$ cat src/rtl/spi_rom_responder.sv
// SPI mode-0 serial-flash READ responder: oversampled CS/SCLK/MOSI, byte memory read port, MISO stream.
// Latency: last address rise -> mem_rd 1 clk -> holding byte 1 clk; no stalls, since SCLK phases of >=4 clk absorb the fetch.
module spi_rom_responder #(
  parameter int         ADDR_BITS   = 24,
  parameter logic [7:0] READ_CMD    = 8'h03,
  parameter int         SYNC_STAGES = 2
) (
  input  logic                 clk,
  input  logic                 reset_n,
  input  logic                 spi_cs_n,
  input  logic                 spi_sclk,
  input  logic                 spi_mosi,
  output logic                 spi_miso,
  output logic                 spi_miso_oe,
  output logic                 mem_rd,
  output logic [ADDR_BITS-1:0] mem_addr,
  input  logic [7:0]           mem_data,
  output logic                 busy,
  output logic                 bad_cmd
);

  typedef enum logic [2:0] {S_IDLE, S_CMD, S_ADDR, S_DATA, S_IGNORE} state_t;

  logic [SYNC_STAGES-1:0] cs_sync_q, sclk_sync_q, mosi_sync_q;
  logic                   cs_n_s, sclk_s, mosi_s, cs_act;
  logic                   cs_act_q, sclk_dly_q;
  logic                   rise, fall;

  state_t                 state_q, state_d;
  logic [4:0]             bit_cnt_q, bit_cnt_d;
  logic [6:0]             cmd_sr_q, cmd_sr_d;
  logic [22:0]            addr_sr_q, addr_sr_d;
  logic [2:0]             bit_idx_q, bit_idx_d;
  logic [7:0]             out_sr_q, out_sr_d;
  logic [7:0]             hold_q, hold_d;
  logic                   oe_q, oe_d;
  logic                   mem_rd_q, mem_rd_d;
  logic                   rd_dly_q, rd_dly_d;
  logic [ADDR_BITS-1:0]   mem_addr_q, mem_addr_d;
  logic                   bad_cmd_q, bad_cmd_d;
  logic [7:0]             cmd_next;
  logic [23:0]            addr_next;

  // The CS synchroniser resets to "selected" and cs_act_q to 1, so a CS that is
  // already low when reset is released never looks like a transaction start.
  always_ff @(posedge clk or negedge reset_n) begin
    if (!reset_n) begin
      cs_sync_q   <= '0;
      sclk_sync_q <= '0;
      mosi_sync_q <= '0;
      cs_act_q    <= 1'b1;
      sclk_dly_q  <= 1'b0;
    end else begin
      cs_sync_q   <= {cs_sync_q[SYNC_STAGES-2:0], spi_cs_n};
      sclk_sync_q <= {sclk_sync_q[SYNC_STAGES-2:0], spi_sclk};
      mosi_sync_q <= {mosi_sync_q[SYNC_STAGES-2:0], spi_mosi};
      cs_act_q    <= cs_act;
      sclk_dly_q  <= sclk_s;
    end
  end

  assign cs_n_s = cs_sync_q[SYNC_STAGES-1];
  assign sclk_s = sclk_sync_q[SYNC_STAGES-1];
  assign mosi_s = mosi_sync_q[SYNC_STAGES-1];
  assign cs_act = ~cs_n_s;
  assign rise   = sclk_s & ~sclk_dly_q;
  assign fall   = ~sclk_s & sclk_dly_q;

  always_ff @(posedge clk or negedge reset_n) begin
    if (!reset_n) begin
      state_q    <= S_IDLE;
      bit_cnt_q  <= '0;
      cmd_sr_q   <= '0;
      addr_sr_q  <= '0;
      bit_idx_q  <= '0;
      out_sr_q   <= '0;
      hold_q     <= '0;
      oe_q       <= 1'b0;
      mem_rd_q   <= 1'b0;
      rd_dly_q   <= 1'b0;
      mem_addr_q <= '0;
      bad_cmd_q  <= 1'b0;
    end else begin
      state_q    <= state_d;
      bit_cnt_q  <= bit_cnt_d;
      cmd_sr_q   <= cmd_sr_d;
      addr_sr_q  <= addr_sr_d;
      bit_idx_q  <= bit_idx_d;
      out_sr_q   <= out_sr_d;
      hold_q     <= hold_d;
      oe_q       <= oe_d;
      mem_rd_q   <= mem_rd_d;
      rd_dly_q   <= rd_dly_d;
      mem_addr_q <= mem_addr_d;
      bad_cmd_q  <= bad_cmd_d;
    end
  end

  always_comb begin
    state_d    = state_q;
    bit_cnt_d  = bit_cnt_q;
    cmd_sr_d   = cmd_sr_q;
    addr_sr_d  = addr_sr_q;
    bit_idx_d  = bit_idx_q;
    out_sr_d   = out_sr_q;
    oe_d       = oe_q;
    mem_rd_d   = 1'b0;
    rd_dly_d   = mem_rd_q;
    mem_addr_d = mem_addr_q;
    bad_cmd_d  = 1'b0;
    hold_d     = rd_dly_q ? mem_data : hold_q;
    cmd_next   = {cmd_sr_q, mosi_s};
    addr_next  = {addr_sr_q, mosi_s};

    if (!cs_act) begin
      // Deselect aborts everything, including a fetch that is still in flight.
      state_d   = S_IDLE;
      bit_cnt_d = '0;
      bit_idx_d = '0;
      out_sr_d  = '0;
      oe_d      = 1'b0;
      rd_dly_d  = 1'b0;
    end else begin
      case (state_q)
        S_IDLE: begin
          if (!cs_act_q) begin
            state_d   = S_CMD;
            bit_cnt_d = '0;
          end
        end
        S_CMD: begin
          if (rise) begin
            cmd_sr_d  = cmd_next[6:0];
            bit_cnt_d = bit_cnt_q + 5'd1;
            if (bit_cnt_q == 5'd7) begin
              bit_cnt_d = '0;
              if (cmd_next == READ_CMD) begin
                state_d = S_ADDR;
              end else begin
                bad_cmd_d = 1'b1;
                state_d   = S_IGNORE;
              end
            end
          end
        end
        S_ADDR: begin
          if (rise) begin
            addr_sr_d = addr_next[22:0];
            bit_cnt_d = bit_cnt_q + 5'd1;
            if (bit_cnt_q == 5'd23) begin
              bit_cnt_d  = '0;
              bit_idx_d  = '0;
              state_d    = S_DATA;
              mem_rd_d   = 1'b1;
              mem_addr_d = addr_next[ADDR_BITS-1:0];
            end
          end
        end
        S_DATA: begin
          if (fall) begin
            oe_d      = 1'b1;
            bit_idx_d = bit_idx_q + 3'd1;
            out_sr_d  = (bit_idx_q == 3'd0) ? hold_q : {out_sr_q[6:0], 1'b0};
            // Bit 0 is now on the wire: prefetch the next byte well before its first fall.
            if (bit_idx_q == 3'd7) begin
              mem_rd_d   = 1'b1;
              mem_addr_d = mem_addr_q + ADDR_BITS'(1);
            end
          end
        end
        S_IGNORE: begin
          oe_d = 1'b0;
        end
        default: state_d = S_IDLE;
      endcase
    end
  end

  assign spi_miso    = oe_q & out_sr_q[7];
  assign spi_miso_oe = oe_q;
  assign mem_rd      = mem_rd_q;
  assign mem_addr    = mem_addr_q;
  assign busy        = (state_q != S_IDLE);
  assign bad_cmd     = bad_cmd_q;

endmodule
$ cat config.mk
export PLATFORM = ihp-sg13g2
export DESIGN_NAME = spi_rom_responder
export DESIGN_NICKNAME = d
export VERILOG_FILES = /design/src/rtl/spi_rom_responder.sv
export SDC_FILE = /design/constraint.sdc
export NUM_CORES = 1
export LEC_CHECK = 0
export CORE_UTILIZATION = 25
export CTS_CLUSTER_DIAMETER = 100
export DETAILED_ROUTE_END_ITERATION = 8
export DONT_BUFFER_PORTS = 1
export GPL_TIMING_DRIVEN = 0
export HOLD_SLACK_MARGIN = 0.12
export PLACE_DENSITY = 0.36
export SETUP_SLACK_MARGIN = 0.05
export SLEW_MARGIN = 20
export SYNTH_ARGS = -nofsm -noshare
export SYNTH_HDL_FRONTEND = slang
export SYNTH_SLANG_ARGS = --single-unit
$ cat constraint.sdc
create_clock -name clk -period 1 [get_ports clk]
set_input_delay 0.05 -clock clk [delete_from_list [all_inputs] [get_ports clk]]
set_output_delay 0.05 -clock clk [all_outputs]
set_load 0.005 [all_outputs]
==> impl_metrics.env, run 1 <==
export IMPL_status="finished, violations left"
export IMPL_violations="hold timing, fanout limit, setup timing"
export IMPL_gr_usage_all_layers=0.0555
export IMPL_drv_fanout=1
export IMPL_routedWlPerCell_um=33.3
export IMPL_area_growth_pct=36.7
export IMPL_core_um2=34700
export IMPL_peakVddDrop_v=0.0128
export IMPL_drt_initial_drc_count=162
export IMPL_first_pass_iters=4
export IMPL_antenna_found_initial=0
export IMPL_die_w_um=223
export IMPL_power_density_nw_per_um2=943
export IMPL_clk_latency_ns=0.30
export IMPL_fin_crit_sh=1.28
export IMPL_hold_path_class="in -> async"
export IMPL_synth_top_cells_by_count="dfrbpq_1 (93), mux2_1 (49), o21ai_1 (39)"
export IMPL_fmax_mhz=783
export IMPL_finalInstanceArea_um2=12100
export IMPL_p_sw_uw=2240
export IMPL_num_fill_cells=2207
export IMPL_numCtsBuffers=17
export IMPL_grt_pass1_wl_um=30500
export IMPL_synth_area_per_cell_um2=18.2
export IMPL_period_needed_ns=1.28
export IMPL_n_antenna_cell=0
export IMPL_gp_congestion=0.463
export IMPL_worstPathMaxFanout=8
export IMPL_synth_top_area_cell="dfrbpq_1"
export IMPL_io_buffers=0
export IMPL_startpoint_type="register"
export IMPL_nWellTaps=0
export IMPL_p_sw_frac=0.196
export IMPL_htree_levels=4
export IMPL_synthFlopType="dfrbpq_1"
export IMPL_combPwrFrac=0.152
export IMPL_cts_tree="built"
export IMPL_setup_tns_final_ns=-13.60
export IMPL_drt_vias_per_instance=6.50
export IMPL_overflow=0
export IMPL_dp_hpwl_um=14000
export IMPL_ys_warn_count=1
export IMPL_synth_seq_cells=93
export IMPL_drt_wl_total_um=20800
export IMPL_synthCells=486
export IMPL_finalHoldViolCount=93
export IMPL_vias=4055
export IMPL_ioPinCount=42
export IMPL_worst_hold_slack_ns=-0.135
export IMPL_power_frac_seq=0.517
export IMPL_intPower_uw=9140
export IMPL_ant_nets=0
export IMPL_rows=49
export IMPL_layout_setup_ws_ns=-0.278
export IMPL_p_clk_frac=0.331
export IMPL_die_area_um2=49700
export IMPL_syn_area_um2=8830
export IMPL_synth_area_top_cells="dfrbpq_1 (52%), mux2_1 (10%), o21ai_1 (4.0%)"
export IMPL_setup_viol=76
export IMPL_crit_arrival_ns=1.45
export IMPL_drc=0
export IMPL_pre_cts_slack_ns=-1.06
export IMPL_slew_limit_headroom=0.904
export IMPL_tightest_slew_ns=0.240
export IMPL_path_clk_slew_ns=0.03
export IMPL_regArea_um2=4570
export IMPL_nets=624
export IMPL_critPathCaptureType="register"
export IMPL_grt_start_max_net_pins=94
export IMPL_p_leak_uw=1.52
export IMPL_clkSinkCount=93
export IMPL_synth_cell_type_count=35
export IMPL_maxSlewViolCount=0
export IMPL_maxCapViolCount=0
export IMPL_dp_cells=508
export IMPL_initial_core_util=0.255
export IMPL_fp_dieH_um=223
export IMPL_crit_type="reg -> reg"
export IMPL_yosysMostFrequentCell="dfrbpq_1"
export IMPL_ys_seq_area_frac=0.516
export IMPL_synth_top_area_frac=0.516
export IMPL_clock_path_buffers=2
export IMPL_cts_root_buffer_cell="buf_8"
export IMPL_multi_input_area_um2=3730
export IMPL_skew_ns=0.00410
export IMPL_grt_pass1_vias=4156
export IMPL_rsz0062_at_grt="yes"
export IMPL_syn_nets=499
export IMPL_cp_required_ns=1.17
export IMPL_layout_drive_gt1_share=0.250
export IMPL_fin_util=0.348
export IMPL_fin_cells=624
export IMPL_place_area_um2=9090
## sequential cells by signal, indices dropped and copies added, names as in the netlist, 2 cells and up
| register | cells |
|---|---|
| bit_cnt_q | 5 |
| addr_sr_q | 23 |
| mem_addr | 24 |
| cmd_sr_q | 7 |
| sclk_sync_q | 2 |
| bit_idx_q | 3 |
| mosi_sync_q | 2 |
| hold_q | 8 |
| cs_sync_q | 2 |
| state_q | 3 |
| out_sr_q | 8 |
## layer usage
| layer | GRT usage | wire length [um] | vias up | share of wire |
|---|---|---|---|---|
| Metal1 | - | - | 2054 | - |
| Metal4 | 0.00142 | 442 | 0 | 0.021 |
| Metal3 | 0.0959 | 9740 | 70 | 0.47 |
| Metal5 | 0 | 0 | - | 0 |
| Metal2 | 0.127 | 10600 | 1931 | 0.51 |
## power by group through the flow
| stage | clock [uW] | combinational, uW | sequential (uW) |
|---|---|---|---|
| after global routing | 4020 | 1870 | 5950 |
| final | 3770 | 1730 | 5880 |
| after CTS | 3880 | 1400 | 5880 |
| after floorplan | 0 | 821 | 5790 |
| after global placement | 0 | 1040 | 5920 |
| after detailed placement | 0 | 1070 | 5920 |
## stage by stage
stage	hold WS, ns	total power (uW)
after global placement	0.0825	6960
final	-0.135	11400
after CTS	-0.0960	11200
after floorplan	0.0822	6610
after global routing	-0.0897	11800
after detailed placement	0.0825	6990
## final timing paths
check	slack, ns	cells past startpoint	start	end
setup / recovery	-0.28	12	state_q[0]	mem_addr[17]
hold / removal	-0.14	0	reset_n	mem_addr[19]
setup reg to reg	-0.28	12	state_q[0]	mem_addr[17]
hold reg to reg	0.20	0	cs_sync_q[0]	cs_sync_q[1]
max in group asynchronous	1.04	0	reset_n	bit_cnt_q[4]
min in group clk	0.20	0	cs_sync_q[0]	cs_sync_q[1]
## layout by cell type (no fill, tap or decap), types with 7 or more instances in the layout
master	n
nand2_1	25
a21o_1	7
buf_1	62
dfrbpq_2	9
and4_1	7
buf_8	33
and2_1	11
o21ai_1	39
dfrbpq_1	84
nand4_1	14
or2_1	7
a22oi_1	21
nand2b_1	9
buf_16	41
dlygate4sd3_1	14
nor2_2	11
nor2b_1	8
a21oi_1	8
mux2_1	49
buf_2	23
nor2_1	20
inv_1	26
nand3b_1	7
nor3_2	9
nand3_1	35
## layout make-up
type	instances	share of cell area
Timing Repair Buffer	108	0.152
Inverter	25	0.0125
Clock inverter	3	0.00135
Multi-Input combinational cell	325	0.309
Clock buffer	29	0.0693
Sequential cell	93	0.379
Buffer	41	0.0765
## timing repair
item                                   4_1_cts  5_1_grt
hold buffers                                12        2
setup buffers                               30       47
pin swaps                                   26       51
endpoints found under the hold margin      104       49
setup endpoints to repair                   78       78
gates resized for setup                     94       86
## cells by family (layout without fill, tap and decap cells)
logic type,Yosys count,count (layout),synth area share
AO/OA/AOI/OAI,84,84,0.0977
XOR/XNOR,2,2,0.00329
buffers and inverters,68,206,0.0816
flip-flops,93,93,0.516
multiplexers,49,49,0.101
AND/OR/NAND/NOR,190,190,0.201
## worst max-delay path: stages, from the launching register on
cell and delay (ns):
dfrbpq_1 0.19, buf_8 0.09, nand3b_1 0.11, buf_8 0.11
nor2b_2 0.07, buf_8 0.09, buf_16 0.07, a21oi_2 0.04
nor2_2 0.08, buf_8 0.10, buf_16 0.08, buf_16 0.07
a22oi_1 0.06
(Power assumes the default switching activity.)
==> inputs of run 2 (changes only) <==
--- a/config.mk
+++ b/config.mk
@@ -5,13 +5,13 @@
 export SDC_FILE = /design/constraint.sdc
 export NUM_CORES = 1
 export LEC_CHECK = 0
-export CORE_UTILIZATION = 25
+export CORE_UTILIZATION = 30
 export CTS_CLUSTER_DIAMETER = 100
 export DETAILED_ROUTE_END_ITERATION = 8
 export DONT_BUFFER_PORTS = 1
 export GPL_TIMING_DRIVEN = 0
 export HOLD_SLACK_MARGIN = 0.12
-export PLACE_DENSITY = 0.36
+export PLACE_DENSITY = 0.42
 export SETUP_SLACK_MARGIN = 0.05
 export SLEW_MARGIN = 20
 export SYNTH_ARGS = -nofsm -noshare
==> run 2 against run 1 <==
  * The run still ends with hold timing, fanout limit, setup timing unresolved
  * Largest power group unchanged
  * Final cell count fell by 1.8%
  * Highest routed layer unchanged
  * Worst setup slack got worse by 0.0073 ns
  * Hold slack got worse by 0.0053 ns
  * Count of clock-buffer cells in the layout did not move
==> impl_metrics.env, run 2 (synthesis gave the netlist of run 1 again) <==
export IMPL_grt_start_max_net_pins=94
export IMPL_hold_path_class="in -> async"
export IMPL_htree_levels=4
export IMPL_worstPathMaxFanout=5
export IMPL_drt_initial_drc_count=288
export IMPL_drt_vias_per_instance=6.48
export IMPL_gr_usage_all_layers=0.0620
export IMPL_crit_type="reg -> reg"
export IMPL_top_layer_used="Metal4"
export IMPL_path_clk_slew_ns=0.03
export IMPL_dp_cells=508
export IMPL_dr_wl_metal3_um=9340
export IMPL_maxSlewViolCount=0
export IMPL_gp_congestion=0.463
export IMPL_peakVddDrop_v=0.0176
export IMPL_nWellTaps=0
export IMPL_startpoint_type="register"
export IMPL_overflow=0
export IMPL_core_um2=29100
export IMPL_io_buffers=0
export IMPL_violations="hold timing, fanout limit, setup timing"
export IMPL_nets=613
export IMPL_antenna_found_initial=0
export IMPL_clkSinkCount=93
export IMPL_setup_tns_final_ns=-13.77
export IMPL_worst_hold_slack_ns=-0.141
export IMPL_ioPinCount=42
export IMPL_cp_required_ns=1.19
export IMPL_first_pass_iters=4
export IMPL_finalHoldViolCount=93
export IMPL_largest_register_ffs=24
export IMPL_grt_pass1_wl_um=29300
export IMPL_fin_cells=613
export IMPL_drc=0
export IMPL_rsz0062_at_grt="yes"
export IMPL_rows=45
export IMPL_critPathCaptureType="register"
export IMPL_layout_commonest_cell="dfrbpq_1"
export IMPL_fin_crit_sh=1.28
export IMPL_maxCapViolCount=0
export IMPL_initial_core_util=0.304
export IMPL_area_growth_pct=32.2
export IMPL_cts_root_buffer_cell="buf_8"
export IMPL_skew_ns=0.00820
export IMPL_layout_drive_gt1_share=0.227
export IMPL_num_fill_cells=1754
export IMPL_period_needed_ns=1.28
export IMPL_clock_path_buffers=2
export IMPL_power_density_nw_per_um2=960
export IMPL_slew_limit_headroom=0.900
export IMPL_setup_viol=76
export IMPL_final_cell_mix="dfrbpq_1 (88), buf_1 (58), mux2_1 (49), o21ai_1 (39), buf_8 (38)"
export IMPL_drv_fanout=1
export IMPL_die_area_um2=42700
export IMPL_fmax_mhz=778
export IMPL_tightest_slew_ns=0.250
export IMPL_ant_nets=0
export IMPL_clk_latency_ns=0.31
export IMPL_n_antenna_cell=0
export IMPL_crit_arrival_ns=1.47
export IMPL_status="finished, violations left"
export IMPL_fp_dieH_um=207
export IMPL_vias=3973
export IMPL_pre_cts_slack_ns=-1.00
export IMPL_grt_pass1_vias=4142
export IMPL_die_w_um=207
export IMPL_cts_tree="built"
export IMPL_dp_hpwl_um=13100
export IMPL_wl_metal2_um=9710
export IMPL_layout_setup_ws_ns=-0.285
export IMPL_routedWlPerCell_um=31.7
export IMPL_drt_wl_total_um=19400
export IMPL_p_leak_uw=1.19
export IMPL_route_metal4_wl_um=397
export IMPL_numCtsBuffers=17
## run 2: power breakdown
group,switching [uW],internal [uW],total [uW]
clock network,1250,2540,3800
logic,655,891,1550
registers,289,5570,5860
## run 2: layout make-up
class	instances	area [um^2]	share of cell area
Inverter	25	143	0.0123
Timing Repair Buffer	95	1600	0.137
Buffer	43	816	0.0699
Clock buffer	29	836	0.0716
Clock inverter	3	16.3	0.00140
Sequential cell	93	4570	0.391
Multi-Input combinational cell	325	3700	0.317
## run 2: per-stage QoR
| step | power (uW) | utilization | cell area [um^2] |
|---|---|---|---|
| after floorplan | 6610 | - | 8930 |
| after global placement | 6930 | 0.307 | 8930 |
| after detailed placement | 6980 | 0.313 | 9090 |
| after CTS | 11100 | 0.382 | 11100 |
| after global routing | 11600 | 0.402 | 11700 |
| final | 11200 | 0.402 | 11700 |
## run 2: final timing paths
check / endpoint / depth (start not counted) / from / slack (ns)
min reg2reg: sclk_sync_q[1] / 0 / sclk_sync_q[0] / 0.20
min: addr_sr_q[22] / 0 / reset_n / -0.14
max: mem_addr[0] / 11 / state_q[2] / -0.28
max in group asynchronous: mem_addr[2] / 0 / reset_n / 1.07
max reg2reg: mem_addr[0] / 11 / state_q[2] / -0.28
min in group clk: sclk_sync_q[0] / 1 / spi_sclk / 0.15
## run 2: repair_timing
action / in CTS / in global routing
gates resized for setup: 99 / 51
endpoints found under the setup margin: 78 / 78
setup buffers: 36 / 33
gates cloned: 0 / 0
hold buffers: 11 / 2
pin swaps: 21 / 36
hold endpoints to repair: 104 / 95
## run 2: critical path, stage by stage, from the launching register on
cell	delay, ns
dfrbpq_1	0.18
buf_8	0.08
nand3b_1	0.14
buf_8	0.11
nor2b_2	0.07
buf_8	0.09
buf_16	0.07
a21oi_2	0.03
buf_1	0.08
buf_2	0.08
nor4_2	0.14
a21o_1	0.10
## run 2: per-layer routing
layer | GRT usage | up-vias
Metal2 | 0.142 | 1886
Metal4 | 0.000417 | 0
Metal3 | 0.108 | 69
Metal1 | - | 2018
Metal5 | 0 | -
==> inputs of run 3 (changes only) <==
--- a/config.mk
+++ b/config.mk
@@ -5,13 +5,15 @@
 export SDC_FILE = /design/constraint.sdc
 export NUM_CORES = 1
 export LEC_CHECK = 0
-export CORE_UTILIZATION = 30
+export CELL_PAD_IN_SITES_DETAIL_PLACEMENT = 1
+export CELL_PAD_IN_SITES_GLOBAL_PLACEMENT = 2
+export CORE_UTILIZATION = 39
 export CTS_CLUSTER_DIAMETER = 100
 export DETAILED_ROUTE_END_ITERATION = 8
 export DONT_BUFFER_PORTS = 1
 export GPL_TIMING_DRIVEN = 0
 export HOLD_SLACK_MARGIN = 0.12
-export PLACE_DENSITY = 0.42
+export PLACE_DENSITY = 0.73
 export SETUP_SLACK_MARGIN = 0.05
 export SLEW_MARGIN = 20
 export SYNTH_ARGS = -nofsm -noshare
==> run 3 against run 2 <==
  * The run still ends with hold timing, fanout limit, setup timing unresolved
  * First-iteration DRC count shrank 20%
  * Non-clock buffer count shrank 19
  * Count of clock-buffer cells in the layout is the same
  * Maximum frequency shrank 3.2%
  * Total power shrank 1.4%
  * Combinational power shrank 7%
  * Global-route usage grew 1.6 points
  * Critical path type unchanged
==> impl_metrics.env, run 3 (synthesis gave the netlist of run 1 again) <==
export IMPL_hold_path_class="in -> async"
export IMPL_ant_nets=0
export IMPL_layout_drive_gt1_share=0.224
export IMPL_htree_levels=4
export IMPL_cp_slowest_cell="dfrbpq_2"
export IMPL_finalInstanceArea_um2=11300
export IMPL_place_area_um2=9090
export IMPL_period_needed_ns=1.33
export IMPL_drv_fanout=1
export IMPL_grt_pass1_vias=4147
export IMPL_rrSetupSlack_ns=-0.33
export IMPL_tightest_slew_ns=0.231
export IMPL_regArea_um2=4570
export IMPL_crit_type="reg -> reg"
export IMPL_dr_wl_metal3_um=8960
export IMPL_critPathCaptureType="register"
export IMPL_io_buffers=0
export IMPL_layout_setup_ws_ns=-0.328
export IMPL_drt_initial_drc_count=229
export IMPL_worst_r2r_endpoint="mem_addr[6]"
export IMPL_ioPinCount=42
export IMPL_worst_hold_slack_ns=-0.145
export IMPL_finalHoldViolCount=93
export IMPL_maxCapViolCount=0
export IMPL_initial_core_util=0.400
export IMPL_fmax_mhz=753
export IMPL_clk_latency_ns=0.30
export IMPL_drt_wl_total_um=19500
export IMPL_status="finished, violations left"
export IMPL_fp_dieH_um=185
export IMPL_drt_vias_per_instance=6.63
export IMPL_maxSlewViolCount=0
export IMPL_drc=0
export IMPL_vias=3936
export IMPL_critPathMaxStageDelay_ns=0.19
export IMPL_setup_viol=77
export IMPL_crit_arrival_ns=1.49
export IMPL_dp_cells=508
export IMPL_worstPathMaxFanout=8
export IMPL_overflow=0
export IMPL_layout_commonest_cell="dfrbpq_1"
export IMPL_grt_pass1_wl_um=30000
export IMPL_peakVddDrop_v=0.00825
export IMPL_pre_cts_slack_ns=-0.990
export IMPL_antenna_found_initial=0
export IMPL_rows=39
export IMPL_wl_metal2_um=10200
export IMPL_path_clk_slew_ns=0.03
export IMPL_p_leak_uw=0.719
export IMPL_cts_tree="built"
export IMPL_violations="hold timing, fanout limit, setup timing"
export IMPL_power_density_nw_per_um2=978
export IMPL_die_w_um=185
export IMPL_num_fill_cells=1385
export IMPL_die_area_um2=34400
export IMPL_dp_hpwl_um=13100
export IMPL_fin_crit_sh=1.33
export IMPL_slew_limit_headroom=0.908
export IMPL_route_metal4_wl_um=365
export IMPL_core_um2=22100
export IMPL_area_growth_pct=27.9
export IMPL_clkSinkCount=93
export IMPL_gp_congestion=0.475
export IMPL_grt_start_max_net_pins=94
export IMPL_reg2reg_from="state_q[0]"
export IMPL_first_pass_iters=4
export IMPL_gr_usage_all_layers=0.0779
export IMPL_r2r_worst_path_cells=10
export IMPL_nets=594
export IMPL_multi_input_area_um2=3690
export IMPL_largest_register_ffs=24
export IMPL_final_cell_mix="dfrbpq_1 (87), mux2_1 (49), buf_1 (46), o21ai_1 (39), nand3_1 (35)"
export IMPL_clock_path_buffers=2
export IMPL_n_antenna_cell=0
export IMPL_skew_ns=0.00448
export IMPL_cts_root_buffer_cell="buf_8"
export IMPL_cp_required_ns=1.17
export IMPL_startpoint_type="register"
export IMPL_cp_common_cell="buf_8"
export IMPL_fin_cells=594
export IMPL_rsz0062_at_grt="yes"
export IMPL_routedWlPerCell_um=32.9
export IMPL_finalPower_uw=11000
export IMPL_numCtsBuffers=17
export IMPL_nWellTaps=0
export IMPL_cp_cell_sequence="buf_8 -> nor2b_2 -> and2_1 -> buf_8 -> buf_8 -> buf_4 -> buf_4 -> buf_8 -> o21ai_1 -> a22oi_1"
-- run 3: cell types whose count changed in the layout (fill, tap and decap cells not counted) --
cell           previous run  this run
buf_8                    38        34
nor2b_1                   8         9
dfrbpq_1                 88        87
nor2_1                   23        22
buf_1                    58        46
buf_16                   32        27
nor3_2                    8         7
buf_2                    19        18
dlygate4sd3_1            13        12
nor2_2                    8         9
buf_4                     7        11
dfrbpq_2                  5         6
nor2b_2                   6         5
nor3_1                    3         4
-- run 3: where the power goes --
group / internal [uW] / total, uW / switching, uW
clock: 2540 / 3750 / 1210
sequential: 5570 / 5860 / 282
combinational: 785 / 1440 / 655
-- run 3: layout make-up --
type                    count  share of cell area
clock buffers              29              0.0741
flip-flops and latches     93               0.404
inverters                  25              0.0127
clock inverters             3             0.00145
repair buffers             77               0.114
multi-input cells         325               0.327
plain buffers              42              0.0671
-- run 3: worst max path at each step --
stage,from,to,cells after the start
after floorplan,mem_addr[0],mem_addr[21],8
after global placement,state_q[2],mem_addr[13],9
after detailed placement,state_q[2],mem_addr[13],12
after CTS,state_q[2],mem_addr[6],12
after global routing,state_q[0],mem_addr[6],10
final,state_q[0],mem_addr[6],10
-- run 3: metal layers --
layer | up-vias | share of wire | global-route usage
Metal5 | - | 0 | 0
Metal1 | 1987 | - | -
Metal2 | 1895 | 0.52 | 0.190
Metal3 | 54 | 0.46 | 0.127
Metal4 | 0 | 0.019 | 0.000783
-- run 3: repair_timing --
action	4_1_cts	5_1_grt
endpoints found under the setup margin	78	78
setup buffers	29	17
gates resized for setup	106	28
pin swaps	23	17
hold endpoints to repair	104	94
hold buffers	11	1
-- run 3: worst max-delay path: cells and delay by family (launching register included) --
family	cells	cell delay, ns
buffers and inverters	6	0.57
AOI/OAI and AO/OA	2	0.17
and+or+nand+nor	2	0.26
DFF	1	0.19
-- run 3: through the flow --
step                      hold WS [ns]  TNS [ns]  utilization
after floorplan                 0.0822     -3.12            -
after global placement          0.0824    -13.98        0.405
after detailed placement        0.0824    -40.67        0.412
after CTS                       -0.123    -13.12        0.502
after global routing            -0.131    -17.98        0.512
final                           -0.145    -13.09        0.512
